### config.mk
export PLATFORM = ihp-sg13g2
export DESIGN_NAME = fetch_ctrl
export DESIGN_NICKNAME = d
export VERILOG_FILES = /design/src/rtl/fetch_ctrl.sv
export SDC_FILE = /design/constraint.sdc
export NUM_CORES = 1
export LEC_CHECK = 0
export BUFFER_PORTS_ARGS = -buffer_cell sg13g2_buf_2
export CAP_MARGIN = 20
export CORE_ASPECT_RATIO = 1.1
export CORE_MARGIN = 20
export CORE_UTILIZATION = 46
export DETAILED_ROUTE_END_ITERATION = 7
export PLACE_DENSITY = 0.72
export REMOVE_ABC_BUFFERS = 1
export SETUP_SLACK_MARGIN = 0.05
export SYNTH_ARGS = -nofsm -noshare
export SYNTH_HDL_FRONTEND = slang
export SYNTH_SLANG_ARGS = --single-unit
### constraint.sdc
create_clock -name clk -period 2.14 [get_ports clk]
set_clock_uncertainty 0.15 [all_clocks]
set_input_delay 0.642 -clock clk [delete_from_list [all_inputs] [get_ports clk]]
set_output_delay 0.642 -clock clk [all_outputs]
set_load 0.1 [all_outputs]
### src/rtl/fetch_ctrl.sv
`timescale 1ns/1ps
`default_nettype none
// ============================================================================
//  Module   : fetch_ctrl
//  Purpose  : Instruction-fetch sequencer. Owns the program counter, runs a
//             req/ack handshake with instruction memory, registers each
//             returned word and hands it (with its PC) to the decoder over a
//             valid/ready handshake. Handles redirects, halting and a count
//             of accepted instructions.
//  Ports    : clk, rst_n              - clock, async active-low reset
//             imem_req/addr/ack/rdata - instruction memory handshake
//             inst_o, pc_o            - registered instruction and its PC
//             inst_valid, inst_ready  - decoder handshake
//             redirect, redirect_pc   - one-cycle PC replacement
//             halt, halted            - halt request / halted status
//             fetch_cnt               - accepted-instruction count (wraps)
//  Revision : 1.0 - initial release
// ============================================================================
module fetch_ctrl #(
    parameter logic [31:0] RESET_PC = 32'h0000_0000
) (
    input  logic        clk,
    input  logic        rst_n,
    output logic        imem_req,
    output logic [31:0] imem_addr,
    input  logic        imem_ack,
    input  logic [31:0] imem_rdata,
    output logic [31:0] inst_o,
    output logic [31:0] pc_o,
    output logic        inst_valid,
    input  logic        inst_ready,
    input  logic        redirect,
    input  logic [31:0] redirect_pc,
    input  logic        halt,
    output logic        halted,
    output logic [31:0] fetch_cnt
);

    localparam logic [1:0]  c_ST_BOOT   = 2'd0;
    localparam logic [1:0]  c_ST_FETCH  = 2'd1;
    localparam logic [1:0]  c_ST_HOLD   = 2'd2;
    localparam logic [1:0]  c_ST_HALTED = 2'd3;
    localparam logic [31:0] c_NOP       = 32'h0000_0013;

    logic [1:0]  r_state;
    logic [31:0] r_pc;
    logic [31:0] r_addr;     // address of the request currently on the bus
    logic        r_discard;  // outstanding request was superseded by a redirect
    logic [31:0] r_inst;
    logic [31:0] r_pc_o;
    logic [31:0] r_cnt;

    logic [1:0]  w_state_nxt;
    logic [31:0] w_pc_nxt;
    logic [31:0] w_addr_nxt;
    logic        w_discard_nxt;
    logic        w_capture;
    logic        w_accept;
    logic [31:0] w_redir_pc;
    logic        w_unused;

    assign w_redir_pc = {redirect_pc[31:2], 2'b00};
    assign w_unused   = ^redirect_pc[1:0];

    always_comb begin
        w_state_nxt   = r_state;
        w_pc_nxt      = r_pc;
        w_discard_nxt = r_discard;
        w_capture     = 1'b0;
        w_accept      = 1'b0;
        case (r_state)
            c_ST_BOOT: begin
                if (redirect) w_pc_nxt = w_redir_pc;
                w_state_nxt = halt ? c_ST_HALTED : c_ST_FETCH;
            end
            c_ST_FETCH: begin
                if (redirect) w_pc_nxt = w_redir_pc;
                if (imem_ack) begin
                    // The single outstanding request completes here, so the
                    // discard flag is always consumed. Data is kept only if
                    // neither an earlier nor a same-cycle redirect killed it.
                    w_discard_nxt = 1'b0;
                    if (!r_discard && !redirect) begin
                        w_capture   = 1'b1;
                        w_state_nxt = c_ST_HOLD;
                    end
                end else if (redirect) begin
                    w_discard_nxt = 1'b1;
                end
            end
            c_ST_HOLD: begin
                if (redirect) begin
                    // Redirect cancels the held instruction even if accepted.
                    w_pc_nxt    = w_redir_pc;
                    w_state_nxt = halt ? c_ST_HALTED : c_ST_FETCH;
                end else if (inst_ready) begin
                    w_accept    = 1'b1;
                    w_pc_nxt    = r_pc + 32'd4;
                    w_state_nxt = halt ? c_ST_HALTED : c_ST_FETCH;
                end
            end
            c_ST_HALTED: begin
                if (redirect) w_pc_nxt = w_redir_pc;
                if (!halt) w_state_nxt = c_ST_FETCH;
            end
            default: begin
                w_state_nxt = c_ST_BOOT;
            end
        endcase
        // Bus address is frozen while a request waits for its ack; otherwise
        // it tracks the next PC so a new request starts at the right place.
        w_addr_nxt = ((r_state == c_ST_FETCH) && !imem_ack) ? r_addr : w_pc_nxt;
    end

    always_ff @(posedge clk or negedge rst_n) begin
        if (!rst_n) begin
            r_state   <= c_ST_BOOT;
            r_pc      <= RESET_PC;
            r_addr    <= RESET_PC;
            r_discard <= 1'b0;
            r_inst    <= c_NOP;
            r_pc_o    <= RESET_PC;
            r_cnt     <= 32'd0;
        end else begin
            r_state   <= w_state_nxt;
            r_pc      <= w_pc_nxt;
            r_addr    <= w_addr_nxt;
            r_discard <= w_discard_nxt;
            if (w_capture) begin
                r_inst <= imem_rdata;
                r_pc_o <= r_pc;
            end
            if (w_accept) r_cnt <= r_cnt + 32'd1;
        end
    end

    assign imem_req   = (r_state == c_ST_FETCH);
    assign imem_addr  = r_addr;
    assign inst_valid = (r_state == c_ST_HOLD);
    assign halted     = (r_state == c_ST_HALTED);
    assign inst_o     = r_inst;
    assign pc_o       = r_pc_o;
    assign fetch_cnt  = r_cnt;

endmodule
`default_nettype wire
Word-level counts from Yosys, hierarchy flattened
Index checks and enable logic that the tools add are counted.

$add $sub $neg: 2. Muxes and demuxes: 19. Reductions and logical operators: 10. Eq/ne operators: 7.

Operators with widths (number): $mux W32 (3); $pmux W32 S2 (1); $add A32 B1 Y32 const B (1); $add A32 B3 Y32 const B (1); $mux W2 (6); $mux W1 (8); $pmux W2 S4 (1); $eq A2 B2 Y1 const B (2); $ne A2 B1 Y1 const B (2); $reduce_and A4 Y1 (1); $logic_not A1 Y1 (3); $ne A3 B1 Y1 const B (1); $reduce_or A3 Y1 (1); $eq A2 B1 Y1 const B (1); $logic_and A1 B1 Y1 (2); $logic_not A2 Y1 (1); $ne A2 B2 Y1 const B (1); $reduce_and A2 Y1 (1); $reduce_bool A2 Y1 (1).

Flip-flop bits (word level): 163. Output and inout port bits: 131.

Longest topological paths before layout
Gate-level depths: netlist of the first run.

Word-level depth: 5. Depth in mapped cells: 9. Depth with buffers taken out: 6.

Worst setup path before layout of the first run
OpenSTA, ideal clock, no wires.

Path type: input to register. Start: input port inst_ready. End: register r_cnt[23], in the netlist fetch_cnt[23]. Cell stages on the path: 7. Data required time: 1.852 ns. Data arrival time: 1.677 ns. Buffers on the path: 2. Slack: 0.175 ns. Cell sequence: buf_8 nand3b_1 buf_4 or4_1 nor4_2 nand4_1 xnor2_1.

Word-level cells in the longest chain between the ends: 3.

RTL lines: from (decl) (RTL line 31) `input logic inst_ready,`; $mux W1 (RTL line 96) `end else if (inst_ready) begin`; $mux W1 (RTL line 92) `if (redirect) begin`; $mux W1 (RTL line 71) `case (r_state)`; to (signal assigned) (RTL line 133) `if (w_accept) r_cnt <= r_cnt + 32'd1;`; to (decl) (RTL line 51) `logic [31:0] r_cnt;`.

Every way passes these cells. A chain may end at the register's enable or synchronous reset.

Worst setup path in the final report of the first run
Start: register r_state[1]. End: output port inst_valid.

Word-level cells in the longest chain between the ends: 1.

RTL lines: from (decl) (RTL line 45) `logic [1:0] r_state;`; from (signal assigned) (RTL line 117) `r_state <= c_ST_BOOT;`; from (signal assigned) (RTL line 125) `r_state <= w_state_nxt;`; $eq A2 B2 Y1 (RTL line 139) `assign inst_valid = (r_state == c_ST_HOLD);`; to (decl) (RTL line 30) `output logic inst_valid,`.

Every way passes these cells.

==> results of run 1 <==
==> report_power, final <==
group | switching [mW] | total (mW) | internal [mW]
combinational | 3.39 | 4.36 | 0.976
clock | 0.991 | 3.21 | 2.22
sequential | 0.313 | 5.53 | 5.22
total | 4.69 | 13.1 | 8.42
==> cell families after synthesis <==
logic type | Yosys count
DFF | 163
muxes | 77
buffers and inverters | 57
and+or+nand+nor | 183
AOI/OAI and AO/OA | 81
xor gates and xnor gates | 65
==> registers in the layout, indices dropped and copies added (netlist names) <==
| name | flops |
|---|---|
| fetch_cnt | 32 |
| imem_addr | 32 |
| inst_o | 32 |
| pc_o | 32 |
| r_pc | 32 |
| r_state | 2 |
| r_discard | 1 |
==> worst paths after layout <==
kind | startpoint | end | slack (ps) | cells after the start
worst max-delay path | r_state[1] | inst_valid | 180 | 3
worst min-delay path | fetch_cnt[31] | fetch_cnt[31] | 130 | 1
worst max register to register | r_pc[2] | imem_addr[26] | 370 | 7
worst min register to register | fetch_cnt[31] | fetch_cnt[31] | 130 | 1
max in group asynchronous | rst_n | imem_addr[13] | 960 | 3
min in group asynchronous | rst_n | pc_o[24] | 470 | 2
==> cell type report <==
type                    count  area, µm²  share of cell area
flip-flops and latches    163       7990               0.474
inverters                  12       65.3             0.00388
repair buffers            281       2450               0.145
clock inverters             3       16.3            0.000970
clock buffers              49       1500              0.0893
multi-input cells         406       4820               0.286
==> stage by stage <==
| step | cells | setup slack, ps | cell area [µm²] |
|---|---|---|---|
| after detailed placement | 862 | 6.83 | 15300 |
| after global routing | 914 | 123 | 16800 |
| after CTS | 914 | 162 | 16800 |
| after floorplan | 581 | -2760 | 12900 |
| after global placement | 862 | 62.2 | 15300 |
| final | 914 | 178 | 16800 |
==> routing by layer <==
metal	vias to the layer above	GRT usage	wire, µm
Metal1	2896	-	-
Metal2	2652	0.227	15800
Metal3	70	0.143	13400
Metal4	0	0	341
Metal5	-	0	0
==> cell usage after synthesis <==
master / number
xnor2_1: 38
nand3b_1: 1
and3_1: 8
nor3_2: 2
xor2_1: 27
mux2_1: 77
buf_2: 7
a21oi_1: 31
nor2b_1: 5
dfrbpq_1: 163
o21ai_1: 40
nand2_1: 39
a21o_1: 9
or4_1: 3
inv_1: 12
and2_1: 8
nand4_1: 31
nor3_1: 11
buf_4: 1
nor4_1: 6
a221oi_1: 1
buf_1: 36
nand3_1: 29
nor2_1: 30
nand2b_1: 2
buf_8: 1
and4_1: 5
or2_1: 2
nor4_2: 1
==> worst max-delay path: stages (launching register included) <==
cell	delay (ps)
dfrbpq_1	200
nand2b_1	130
inv_1	200
buf_2	280
==> flow_summary.html, run 1 <==
<table>
<tr><th>Metric</th><th>Value</th></tr>
<tr><th colspan="2">Placement</th></tr>
<tr><td>IO Port Bufs</td><td>198</td></tr>
<tr><td>Estimated wirelength of the detail-placed design</td><td>23.2 mm</td></tr>
<tr><td>Routability Congestion</td><td>0.597</td></tr>
<tr><th colspan="2">Layout</th></tr>
<tr><td>Filler cell count</td><td>1399</td></tr>
<tr><td>Fraction of layout cells with a size suffix above 1</td><td>0.287</td></tr>
<tr><td>Total number of nets in the final design</td><td>983</td></tr>
<tr><td>Ant. Diodes</td><td>0</td></tr>
<tr><td>Utilization after layout</td><td>0.600</td></tr>
<tr><td>Top library cells by usage in the layout, fill and taps aside</td><td>buf_2 (208), dfrbpq_1 (163), mux2_1 (77), buf_1 (71), o21ai_1 (40)</td></tr>
<tr><td>Most common library cell in the layout ignoring fill and taps</td><td>buf_2</td></tr>
<tr><td>Layout-stage area growth over the synthesis result</td><td>27.3%</td></tr>
<tr><th colspan="2">Timing</th></tr>
<tr><td>Headroom to the max-slew limit</td><td>0.840</td></tr>
<tr><td>Setup repair after global routing missed its margin</td><td>no</td></tr>
<tr><td>Smallest hold slack</td><td>128 ps</td></tr>
<tr><td>Number of max-fanout violations in the final report</td><td>1</td></tr>
<tr><td>Final-report setup violation count</td><td>0</td></tr>
<tr><td>Maximum achievable frequency</td><td>510 MHz</td></tr>
<tr><td>Worst-margin pin slew</td><td>401 ps</td></tr>
<tr><td>Shortest period the worst path allows</td><td>1960 ps</td></tr>
<tr><td>Pins Over Slew Limit</td><td>0</td></tr>
<tr><td>Final worst-path cycle share</td><td>0.917</td></tr>
<tr><td>Final Hold Vio Count</td><td>0</td></tr>
<tr><td>Setup TNS after final layout</td><td>0 ps</td></tr>
<tr><th colspan="2">Die</th></tr>
<tr><td>Number of top-level pins</td><td>201</td></tr>
<tr><td>Number of placement rows</td><td>46</td></tr>
<tr><td>DIE WIDTH</td><td>202 µm</td></tr>
<tr><td>Tap Cells</td><td>0</td></tr>
<tr><td>Core area</td><td>28000 µm²</td></tr>
<tr><td>Die Ht</td><td>218 µm</td></tr>
<tr><td>Initial standard-cell utilization of the core</td><td>0.472</td></tr>
<tr><td>Die Outline Area</td><td>43900 µm²</td></tr>
<tr><th colspan="2">Drt</th></tr>
<tr><td>Iter 0 DRT Violations</td><td>183</td></tr>
<tr><td>Final Routed Wirelength</td><td>29.5 mm</td></tr>
<tr><td>Mean number of vias per cell</td><td>6.15</td></tr>
<tr><td>Count of nets left with antenna violations after detail routing</td><td>0</td></tr>
<tr><td>Post-detailed-route DRC marker count</td><td>0</td></tr>
<tr><td>1st-pass router iterations</td><td>4</td></tr>
<tr><td>Wire length per cell after detailed routing</td><td>32.2 µm</td></tr>
<tr><td>DR vias</td><td>5618</td></tr>
<tr><th colspan="2">Setup path</th></tr>
<tr><td>Worst setup path class</td><td>flop to output pin</td></tr>
<tr><td>CP startpoint kind</td><td>flop</td></tr>
<tr><td>Arrival time at the worst endpoint</td><td>1170 ps</td></tr>
<tr><td>Data required time of the worst path</td><td>1350 ps</td></tr>
<tr><td>CP endpoint kind</td><td>output pin</td></tr>
<tr><td>Critical-path maximum fanout</td><td>6</td></tr>
<tr><th colspan="2">Clocking</th></tr>
<tr><td>CTS H-tree lvls</td><td>5</td></tr>
<tr><td>Post-cts sizing count</td><td>0</td></tr>
<tr><td>Number of buffers created by CTS</td><td>49</td></tr>
<tr><td>Total of hold buffers inserted after clock tree synthesis</td><td>0</td></tr>
<tr><td>Number of buffers inserted by post-CTS setup repair</td><td>0</td></tr>
<tr><td>Worst-skew pair later-pin latency</td><td>380 ps</td></tr>
<tr><td>TritonCTS clock tree</td><td>built</td></tr>
<tr><td>Longest Clk Path Bufs</td><td>3</td></tr>
<tr><td>Clk sinks</td><td>163</td></tr>
<tr><td>CTS clk-pin slew, worst paths</td><td>20 ps</td></tr>
<tr><td>Root Buffer</td><td>buf_8</td></tr>
<tr><th colspan="2">Logic synthesis</th></tr>
<tr><td>Syn_area_per_cell</td><td>21.1 µm²</td></tr>
<tr><td>Count of yosys warnings during synthesis</td><td>1</td></tr>
<tr><td>Area share of the largest cell type after synthesis</td><td>0.603</td></tr>
<tr><td>Synthesized-area fraction occupied by xor and xnor cells</td><td>0.0713</td></tr>
<tr><td>Synthesized area</td><td>13200 µm²</td></tr>
<tr><td>Top cell type by total area after synthesis</td><td>dfrbpq_1</td></tr>
<tr><td>Simple-gate share of the synthesized area</td><td>0.129</td></tr>
<tr><td>Seq/Total Area, Yosys</td><td>0.603</td></tr>
<tr><td>Combinational family with the most area after synthesis</td><td>simple AND/OR/NAND/NOR gates</td></tr>
<tr><td>Count of different cell masters after synthesis</td><td>29</td></tr>
<tr><td>Post-synthesis register bit count</td><td>163</td></tr>
<tr><td>Largest cells by area after synthesis</td><td>dfrbpq_1 (60%), mux2_1 (11%), xnor2_1 (4.2%)</td></tr>
<tr><td>Complex-gate fraction of the synthesized area</td><td>0.0584</td></tr>
<tr><td>Multiplexer share of the synthesized area</td><td>0.106</td></tr>
<tr><td>Number of standard cells after synthesis</td><td>626</td></tr>
<tr><th colspan="2">Hold path</th></tr>
<tr><td>HP Class</td><td>flop to flop</td></tr>
<tr><th colspan="2">Run</th></tr>
<tr><td>MaxCap Viol Count</td><td>0</td></tr>
<tr><th colspan="2">Global route</th></tr>
<tr><td>Aggregate global routing overflow</td><td>0</td></tr>
<tr><td>First-pass GRT wire length</td><td>45.1 mm</td></tr>
<tr><td>Number of global-route vias before repair</td><td>6139</td></tr>
<tr><td>Largest net degree at the start of global routing</td><td>17</td></tr>
<tr><td>GRT Total Usage</td><td>0.0901</td></tr>
<tr><td>Initial antenna violation count</td><td>0</td></tr>
<tr><th colspan="2">Power and ir drop</th></tr>
<tr><td>Peak supply drop</td><td>9.48 mV</td></tr>
<tr><td>PwrDens</td><td>778 nW/µm²</td></tr>
<tr><td>Static Leakage</td><td>829 nW</td></tr>
<tr><td>Total power of the final layout</td><td>13.1 mW</td></tr>
<tr><th colspan="2">Outcome</th></tr>
<tr><td>Violated checks</td><td>max-fanout violations</td></tr>
<tr><td>Outcome</td><td>finished with violations</td></tr>
</table>
Note: power is estimated with default switching activity, not from simulation.
==> run 2, diff against run 1 <==
--- a/config.mk
+++ b/config.mk
@@ -9,9 +9,9 @@
 export CAP_MARGIN = 20
 export CORE_ASPECT_RATIO = 1.1
 export CORE_MARGIN = 20
-export CORE_UTILIZATION = 46
+export CORE_UTILIZATION = 28
 export DETAILED_ROUTE_END_ITERATION = 7
-export PLACE_DENSITY = 0.72
+export PLACE_DENSITY = 0.48
 export REMOVE_ABC_BUFFERS = 1
 export SETUP_SLACK_MARGIN = 0.05
 export SYNTH_ARGS = -nofsm -noshare
==> constraint.sdc (replaced) <==
create_clock -name clk -period 2.1 [get_ports clk]
set_clock_uncertainty 0.15 [all_clocks]
set_input_delay 0.63 -clock clk [delete_from_list [all_inputs] [get_ports clk]]
set_output_delay 0.63 -clock clk [all_outputs]
set_load 0.1 [all_outputs]
==> run 2 against run 1 <==
The flow still finishes with violations (max-fanout violations). Routed wire length is 5.4% higher. Cell count up 0.66%. Global-route usage decreased by 2.9 points. Worst setup slack better by 16 ps. Non-clock buffer count up 6. Combinational power rose by 2%. Highest routed layer unchanged.
==> flow_summary.html, run 2 (synthesis gave the netlist of run 1 again) <==
<table>
<tr><th>Metric</th><th>Value</th></tr>
<tr><th colspan="2">Timing</th></tr>
<tr><td>Shortest period the worst path allows</td><td>1910 ps</td></tr>
<tr><td>Number of max-fanout violations in the final report</td><td>1 (unchanged)</td></tr>
<tr><td>Setup TNS after final layout</td><td>0 ps (unchanged)</td></tr>
<tr><td>Pins Over Slew Limit</td><td>0 (unchanged)</td></tr>
<tr><td>Final worst-path cycle share</td><td>0.908</td></tr>
<tr><td>Final-report setup violation count</td><td>0 (unchanged)</td></tr>
<tr><td>Headroom to the max-slew limit</td><td>0.843 (+0.00277)</td></tr>
<tr><td>Smallest hold slack</td><td>130 ps (+1.46 ps)</td></tr>
<tr><td>Final Hold Vio Count</td><td>0 (unchanged)</td></tr>
<tr><td>Worst-margin pin slew</td><td>394 ps (-6.95 ps)</td></tr>
<tr><td>Setup repair after global routing missed its margin</td><td>no</td></tr>
<tr><td>Maximum achievable frequency</td><td>525 MHz</td></tr>
<tr><th colspan="2">Clocking</th></tr>
<tr><td>Root Buffer</td><td>buf_8</td></tr>
<tr><td>TritonCTS clock tree</td><td>built</td></tr>
<tr><td>Number of buffers inserted by post-CTS setup repair</td><td>0 (unchanged)</td></tr>
<tr><td>CTS H-tree lvls</td><td>5 (unchanged)</td></tr>
<tr><td>Number of buffers created by CTS</td><td>49 (unchanged)</td></tr>
<tr><td>Worst-skew pair later-pin latency</td><td>370 ps (about the same)</td></tr>
<tr><td>Total of hold buffers inserted after clock tree synthesis</td><td>0 (unchanged)</td></tr>
<tr><td>Post-cts sizing count</td><td>0 (unchanged)</td></tr>
<tr><td>Clk sinks</td><td>163 (unchanged)</td></tr>
<tr><td>CTS clk-pin slew, worst paths</td><td>30 ps (about the same)</td></tr>
<tr><td>Longest Clk Path Bufs</td><td>3 (unchanged)</td></tr>
<tr><th colspan="2">Setup path</th></tr>
<tr><td>Cell type group with the largest total delay on the critical path</td><td>buffers and inverters</td></tr>
<tr><td>CP startpoint kind</td><td>flop</td></tr>
<tr><td>Worst path cell trace</td><td>nand2b_1 &gt; inv_1 &gt; buf_2</td></tr>
<tr><td>Number of cells on the worst reg-to-reg path</td><td>6 (-1)</td></tr>
<tr><td>Origin of the critical flop-to-flop path</td><td>r_pc[2]</td></tr>
<tr><td>CP endpoint kind</td><td>output pin</td></tr>
<tr><td>Worst reg-to-reg setup slack</td><td>420 ps (+50 ps)</td></tr>
<tr><td>R2r endpoint</td><td>imem_addr[26]</td></tr>
<tr><td>Critical Path Max Stage Delay</td><td>290 ps (about the same)</td></tr>
<tr><td>Worst-path cell with the longest stage delay</td><td>buf_2</td></tr>
<tr><td>Data required time of the worst path</td><td>1320 ps (-30 ps)</td></tr>
<tr><td>Arrival time at the worst endpoint</td><td>1130 ps (-40 ps)</td></tr>
<tr><td>Critical-path maximum fanout</td><td>8 (+2)</td></tr>
<tr><td>Worst setup path class</td><td>flop to output pin</td></tr>
<tr><td>Count of buffering cells on the critical path with inverters included</td><td>2 (unchanged)</td></tr>
<tr><th colspan="2">Drt</th></tr>
<tr><td>Mean number of vias per cell</td><td>5.92 (-3.6%)</td></tr>
<tr><td>Sum of Metal4 wire segment lengths after detailed routing</td><td>118 µm (-65%)</td></tr>
<tr><td>Post-detailed-route DRC marker count</td><td>0 (unchanged)</td></tr>
<tr><td>Iter 0 DRT Violations</td><td>194 (+6.0%)</td></tr>
<tr><td>Count of nets left with antenna violations after detail routing</td><td>0 (unchanged)</td></tr>
<tr><td>Wire length per cell after detailed routing</td><td>33.7 µm (+4.7%)</td></tr>
<tr><td>Metal2 wire length</td><td>15.3 mm (-3.0%)</td></tr>
<tr><td>Final Routed Wirelength</td><td>31.0 mm (+5.4%)</td></tr>
<tr><td>DR vias</td><td>5450 (-3.0%)</td></tr>
<tr><td>Amount of wire on Metal3 after detailed routing</td><td>15.6 mm (+17%)</td></tr>
<tr><td>1st-pass router iterations</td><td>4 (unchanged)</td></tr>
<tr><th colspan="2">Layout</th></tr>
<tr><td>Filler cell count</td><td>2953 (+110%)</td></tr>
<tr><td>Layout-stage area growth over the synthesis result</td><td>27.6%</td></tr>
<tr><td>Final cell count without fillers</td><td>920 (+0.66%)</td></tr>
<tr><td>Total number of nets in the final design</td><td>989 (+0.61%)</td></tr>
<tr><td>Ant. Diodes</td><td>0 (unchanged)</td></tr>
<tr><td>Most common library cell in the layout ignoring fill and taps</td><td>buf_2</td></tr>
<tr><td>Area of all placed cells without fillers</td><td>16900 µm² (+0.26%)</td></tr>
<tr><td>Total area of multi-input combinational cells</td><td>4820 µm² (unchanged)</td></tr>
<tr><td>Register area</td><td>7990 µm² (unchanged)</td></tr>
<tr><td>Fraction of layout cells with a size suffix above 1</td><td>0.290 (+0.00357)</td></tr>
<tr><td>Top library cells by usage in the layout, fill and taps aside</td><td>buf_2 (213), dfrbpq_1 (163), mux2_1 (77), buf_1 (72), o21ai_1 (40)</td></tr>
<tr><th colspan="2">Run</th></tr>
<tr><td>MaxCap Viol Count</td><td>0 (unchanged)</td></tr>
<tr><th colspan="2">Power and ir drop</th></tr>
<tr><td>Switching part of the total</td><td>0.360 (+0.00174)</td></tr>
<tr><td>Flop pwr share</td><td>0.421 (about the same)</td></tr>
<tr><td>PwrDens</td><td>794 nW/µm² (+2.0%)</td></tr>
<tr><td>Combinational fraction of design power</td><td>0.330 (-0.003)</td></tr>
<tr><td>Switching power total</td><td>4.82 mW (+2.7%)</td></tr>
<tr><td>Total power of the final layout</td><td>13.4 mW (+2.2%)</td></tr>
<tr><td>Peak supply drop</td><td>7.41 mV (-22%)</td></tr>
<tr><td>Clock network fraction of total power</td><td>0.248 (+0.003)</td></tr>
<tr><td>Cell internal power dissipation</td><td>8.58 mW (+1.9%)</td></tr>
<tr><td>Static Leakage</td><td>1920 nW (+130%)</td></tr>
<tr><th colspan="2">Die</th></tr>
<tr><td>Die Outline Area</td><td>66300 µm² (+51%)</td></tr>
<tr><td>Core area</td><td>46100 µm² (+65%)</td></tr>
<tr><td>Initial standard-cell utilization of the core</td><td>0.287 (-0.185)</td></tr>
<tr><td>Number of top-level pins</td><td>201 (unchanged)</td></tr>
<tr><td>DIE WIDTH</td><td>247 µm (+23%)</td></tr>
<tr><td>Die Ht</td><td>268 µm (+23%)</td></tr>
<tr><td>Tap Cells</td><td>0 (unchanged)</td></tr>
<tr><td>Number of placement rows</td><td>59 (+28%)</td></tr>
<tr><th colspan="2">Placement</th></tr>
<tr><td>Post-place instance area</td><td>15400 µm² (+0.28%)</td></tr>
<tr><td>Estimated wirelength of the detail-placed design</td><td>24.2 mm (+4.3%)</td></tr>
<tr><td>Placed Cells</td><td>868 (+0.70%)</td></tr>
<tr><td>Routability Congestion</td><td>0.555 (-7.0%)</td></tr>
<tr><td>IO Port Bufs</td><td>198 (unchanged)</td></tr>
<tr><th colspan="2">Global route</th></tr>
<tr><td>Number of global-route vias before repair</td><td>5966 (-2.8%)</td></tr>
<tr><td>Largest net degree at the start of global routing</td><td>17 (unchanged)</td></tr>
<tr><td>Initial antenna violation count</td><td>0 (unchanged)</td></tr>
<tr><td>First-pass GRT wire length</td><td>45.4 mm (+0.70%)</td></tr>
<tr><td>Aggregate global routing overflow</td><td>0 (unchanged)</td></tr>
<tr><td>GRT Total Usage</td><td>0.0615 (-0.0287)</td></tr>
<tr><th colspan="2">Hold path</th></tr>
<tr><td>Launch point of the worst hold path</td><td>fetch_cnt[31]</td></tr>
<tr><td>Worst hold endpoint</td><td>fetch_cnt[31]</td></tr>
<tr><td>Worst hold stages</td><td>1 (unchanged)</td></tr>
<tr><td>HP Class</td><td>flop to flop</td></tr>
<tr><th colspan="2">Outcome</th></tr>
<tr><td>Outcome</td><td>finished with violations</td></tr>
<tr><td>Violated checks</td><td>max-fanout violations</td></tr>
</table>
run 2: cell count changes in the layout (fill, tap and decap cells not counted):
cell,delta
buf_2,+5
buf_1,+1
buf_4,+1
buf_8,-1
run 2: through the flow:
step,setup slack [ps],util
after global routing,85.2,0.366
after CTS,160,0.366
after floorplan,-2800,-
after global placement,59.6,0.333
final,194,0.366
after detailed placement,59.4,0.333
run 2: power groups by stage:
stage          Sequential (mW)  Clock (mW)  Combinational [mW]
3_5_place_dp              5.68           0                4.48
4_1_cts                   5.66        3.39                4.48
6_report                  5.65        3.33                4.43
5_1_grt                   5.72        3.52                4.62
2_1_floorplan             8.16           0                1.01
3_3_place_gp              5.68           0                4.47
run 2: layout make-up:
class | count | area share
timing repair buffer | 287 | 0.148
clock inverter | 3 | 0.000967
sequential | 163 | 0.473
inverter | 12 | 0.00387
clock buffer | 49 | 0.0891
multi-input combinational | 406 | 0.285
run 2: worst max path at each step:
stage / slack, ps / depth (start not counted) / to / from
after global placement: 60 / 7 / imem_addr[25] / inst_ready
after detailed placement: 60 / 7 / imem_addr[25] / inst_ready
final: 190 / 3 / inst_valid / r_state[0]
after CTS: 160 / 3 / inst_valid / r_state[0]
after global routing: 90 / 3 / inst_valid / r_state[0]
after floorplan: -2800 / 4 / inst_o[10] / r_state[0]
run 2: worst reg2reg max path, delay by kind of cell (launching register included):
family	cells	stage delay, ps
AOI/OAI and AO/OA	1	90
xor gates and xnor gates	1	130
buffers and inverters	1	190
DFF	1	260
and+or+nand+nor	3	720
run 2: metal layers:
layer | track usage | part of all wire | vias to the layer above
Metal1 | - | - | 2899
Metal3 | 0.112 | 0.50 | 35
Metal4 | 0 | 0.0038 | 0
Metal2 | 0.136 | 0.49 | 2516
Metal5 | 0 | 0 | -
==> run 3, diff against run 2 <==
--- a/config.mk
+++ b/config.mk
@@ -10,6 +10,7 @@
 export CORE_ASPECT_RATIO = 1.1
 export CORE_MARGIN = 20
 export CORE_UTILIZATION = 28
+export CTS_BUF_LIST = sg13g2_buf_2
 export DETAILED_ROUTE_END_ITERATION = 7
 export PLACE_DENSITY = 0.48
 export REMOVE_ABC_BUFFERS = 1
==> run 3 against run 2 <==
The flow still finishes with violations (max-fanout violations). Worst setup slack improved by 42 ps. Routed wire length increased by 0.15%. First-iteration DRC count increased by 8.2%. Via count decreased by 0.44%. Sequential share of layout area increased by 3.1 points. Critical path type unchanged. Largest cell class unchanged.
==> flow_summary.html, run 3 (synthesis gave the netlist of run 1 again) <==
<table>
<tr><th>Metric</th><th>Value</th></tr>
<tr><th colspan="2">Outcome</th></tr>
<tr><td>Outcome</td><td>finished with violations</td></tr>
<tr><td>Violated checks</td><td>max-fanout violations</td></tr>
<tr><th colspan="2">Timing</th></tr>
<tr><td>Final Worst Setup Slack</td><td>236 ps (+42.2 ps)</td></tr>
<tr><td>Headroom to the max-slew limit</td><td>0.848 (+0.00569)</td></tr>
<tr><td>Shortest period the worst path allows</td><td>1860 ps (-42.2 ps)</td></tr>
<tr><td>Final Hold Vio Count</td><td>0 (unchanged)</td></tr>
<tr><td>Pins Over Slew Limit</td><td>0 (unchanged)</td></tr>
<tr><td>Maximum achievable frequency</td><td>537 MHz (+2.3%)</td></tr>
<tr><td>Worst-margin pin slew</td><td>380 ps (-14.3 ps)</td></tr>
<tr><td>Smallest hold slack</td><td>140 ps (+10.2 ps)</td></tr>
<tr><td>Setup repair after global routing missed its margin</td><td>no</td></tr>
<tr><td>Final worst-path cycle share</td><td>0.887 (-0.0201)</td></tr>
<tr><td>Number of max-fanout violations in the final report</td><td>1 (unchanged)</td></tr>
<tr><td>Final-report setup violation count</td><td>0 (unchanged)</td></tr>
<tr><th colspan="2">Global route</th></tr>
<tr><td>First-pass GRT wire length</td><td>45.4 mm (-0.11%)</td></tr>
<tr><td>Aggregate global routing overflow</td><td>0 (unchanged)</td></tr>
<tr><td>GRT Total Usage</td><td>0.0614 (-0.0000865)</td></tr>
<tr><td>Largest net degree at the start of global routing</td><td>17 (unchanged)</td></tr>
<tr><td>Initial antenna violation count</td><td>0 (unchanged)</td></tr>
<tr><td>Number of global-route vias before repair</td><td>5966 (unchanged)</td></tr>
<tr><th colspan="2">Placement</th></tr>
<tr><td>Post-place instance area</td><td>15400 µm² (unchanged)</td></tr>
<tr><td>DP Worst Slack</td><td>59.4 ps (unchanged)</td></tr>
<tr><td>Estimated wirelength of the detail-placed design</td><td>24.2 mm (unchanged)</td></tr>
<tr><td>IO Port Bufs</td><td>198 (unchanged)</td></tr>
<tr><td>Routability Congestion</td><td>0.555 (unchanged)</td></tr>
<tr><td>Placed Cells</td><td>868 (unchanged)</td></tr>
<tr><th colspan="2">Clocking</th></tr>
<tr><td>TritonCTS clock tree</td><td>built</td></tr>
<tr><td>CTS H-tree lvls</td><td>5 (unchanged)</td></tr>
<tr><td>Number of buffers created by CTS</td><td>49 (unchanged)</td></tr>
<tr><td>Clk sinks</td><td>163 (unchanged)</td></tr>
<tr><td>Worst-skew pair later-pin latency</td><td>450 ps (+80 ps)</td></tr>
<tr><td>CTS clk-pin slew, worst paths</td><td>70 ps (+40 ps)</td></tr>
<tr><td>Longest Clk Path Bufs</td><td>3 (unchanged)</td></tr>
<tr><td>Root Buffer</td><td>buf_2</td></tr>
<tr><th colspan="2">Die</th></tr>
<tr><td>Number of top-level pins</td><td>201 (unchanged)</td></tr>
<tr><td>Number of placement rows</td><td>59 (unchanged)</td></tr>
<tr><td>Die Ht</td><td>268 µm (unchanged)</td></tr>
<tr><td>Die Outline Area</td><td>66300 µm² (unchanged)</td></tr>
<tr><td>Tap Cells</td><td>0 (unchanged)</td></tr>
<tr><td>Initial standard-cell utilization of the core</td><td>0.287 (unchanged)</td></tr>
<tr><td>Core area</td><td>46100 µm² (unchanged)</td></tr>
<tr><td>DIE WIDTH</td><td>247 µm (unchanged)</td></tr>
<tr><th colspan="2">Setup path</th></tr>
<tr><td>Worst setup path class</td><td>flop to output pin</td></tr>
<tr><td>Origin of the critical flop-to-flop path</td><td>r_pc[2]</td></tr>
<tr><td>Critical path destination</td><td>inst_valid</td></tr>
<tr><td>CP startpoint kind</td><td>flop</td></tr>
<tr><td>CP endpoint kind</td><td>output pin</td></tr>
<tr><td>Number of cells on the worst reg-to-reg path</td><td>6 (unchanged)</td></tr>
<tr><td>Data required time of the worst path</td><td>1320 ps (about the same)</td></tr>
<tr><td>Worst reg-to-reg setup slack</td><td>420 ps (about the same)</td></tr>
<tr><td>Arrival time at the worst endpoint</td><td>1080 ps (-50 ps)</td></tr>
<tr><td>Launch point of the critical path</td><td>r_state[1]</td></tr>
<tr><td>R2r endpoint</td><td>imem_addr[26]</td></tr>
<tr><td>Critical-path maximum fanout</td><td>8 (unchanged)</td></tr>
<tr><th colspan="2">Drt</th></tr>
<tr><td>1st-pass router iterations</td><td>4 (unchanged)</td></tr>
<tr><td>Post-detailed-route DRC marker count</td><td>0 (unchanged)</td></tr>
<tr><td>Iter 0 DRT Violations</td><td>210 (+8.2%)</td></tr>
<tr><td>Final Routed Wirelength</td><td>31.1 mm (+0.15%)</td></tr>
<tr><td>Count of nets left with antenna violations after detail routing</td><td>0 (unchanged)</td></tr>
<tr><td>Wire length per cell after detailed routing</td><td>33.8 µm (+0.15%)</td></tr>
<tr><td>DR vias</td><td>5426 (-0.44%)</td></tr>
<tr><td>Mean number of vias per cell</td><td>5.90 (-0.44%)</td></tr>
<tr><th colspan="2">Power and ir drop</th></tr>
<tr><td>PwrDens</td><td>712 nW/µm² (-10%)</td></tr>
<tr><td>Peak supply drop</td><td>10.4 mV (+40%)</td></tr>
<tr><td>Static Leakage</td><td>1960 nW (+1.6%)</td></tr>
<tr><th colspan="2">Layout</th></tr>
<tr><td>Fraction of layout cells with a size suffix above 1</td><td>0.292 (+0.00217)</td></tr>
<tr><td>Ant. Diodes</td><td>0 (unchanged)</td></tr>
<tr><td>Area of all placed cells without fillers</td><td>15800 µm² (-6.2%)</td></tr>
<tr><td>Filler cell count</td><td>3030 (+2.6%)</td></tr>
<tr><td>Final cell count without fillers</td><td>920 (unchanged)</td></tr>
<tr><td>Top library cells by usage in the layout, fill and taps aside</td><td>buf_2 (260), dfrbpq_1 (163), mux2_1 (77), buf_1 (72), o21ai_1 (40)</td></tr>
<tr><td>Total number of nets in the final design</td><td>989 (unchanged)</td></tr>
<tr><td>Most common library cell in the layout ignoring fill and taps</td><td>buf_2</td></tr>
<tr><td>Layout-stage area growth over the synthesis result</td><td>19.7%</td></tr>
<tr><th colspan="2">Hold path</th></tr>
<tr><td>HP Class</td><td>flop to flop</td></tr>
<tr><th colspan="2">Run</th></tr>
<tr><td>MaxCap Viol Count</td><td>0 (unchanged)</td></tr>
</table>
-- run 3: cell count changes in the layout (fill, tap and decap cells not counted), moves of 2 or more --
cell	change
buf_4	+2
buf_2	+47
buf_8	-33
buf_16	-16
-- run 3: routing by layer --
layer | up-vias | global-route usage | wire, µm
Metal4 | 2 | 0.000719 | 165
Metal2 | 2501 | 0.135 | 15200
Metal5 | - | 0 | 22
Metal1 | 2894 | - | -
Metal3 | 29 | 0.112 | 15700
-- run 3: power breakdown --
| group | internal [mW] | switching, mW |
|---|---|---|
| registers | 5.28 | 0.331 |
| clock network | 0.466 | 0.775 |
| logic | 1.01 | 3.43 |
-- run 3: timing repair --
| item | CTS | global route |
|---|---|---|
| setup buffers | 0 | 0 |
| gates resized for setup | 0 | 4 |
| endpoints found under the setup margin | 0 | 2 |
| endpoints found under the hold margin | 0 | 0 |
| hold buffers | 0 | 0 |
-- run 3: layout make-up --
cell class,instances,area [µm²],share of cell area
flip-flops and latches,163,7990,0.504
multi-input cells,406,4820,0.304
clock buffers,49,445,0.0281
clock inverters,3,16.3,0.00103
inverters,12,67.1,0.00424
repair buffers,287,2500,0.158
-- run 3: how the worst min path moves through the flow --
stage                  startpoint       endpoint  slack (ps)  cells after the start
finish              fetch_cnt[31]  fetch_cnt[31]         140                      1
global route        imem_rdata[4]      inst_o[4]          80                      2
CTS                 imem_rdata[4]      inst_o[4]         120                      2
detailed placement  fetch_cnt[31]  fetch_cnt[31]         120                      1
global placement    fetch_cnt[31]  fetch_cnt[31]         120                      1
floorplan               r_discard      r_discard         110                      2
-- run 3: critical path: stages, from the launching register on --
cell and delay, ps:
dfrbpq_1 230, nand2b_1 90, inv_2 120, buf_4 210
-- run 3: metrics by stage --
step | TNS [ps] | total power, mW | utilization
after detailed placement | 0 | 10.2 | 0.333
after CTS | 0 | 11.4 | 0.343
after global routing | 0 | 11.7 | 0.343
final | 0 | 11.3 | 0.343
after floorplan | -195860 | 9.17 | -
after global placement | 0 | 10.2 | 0.333
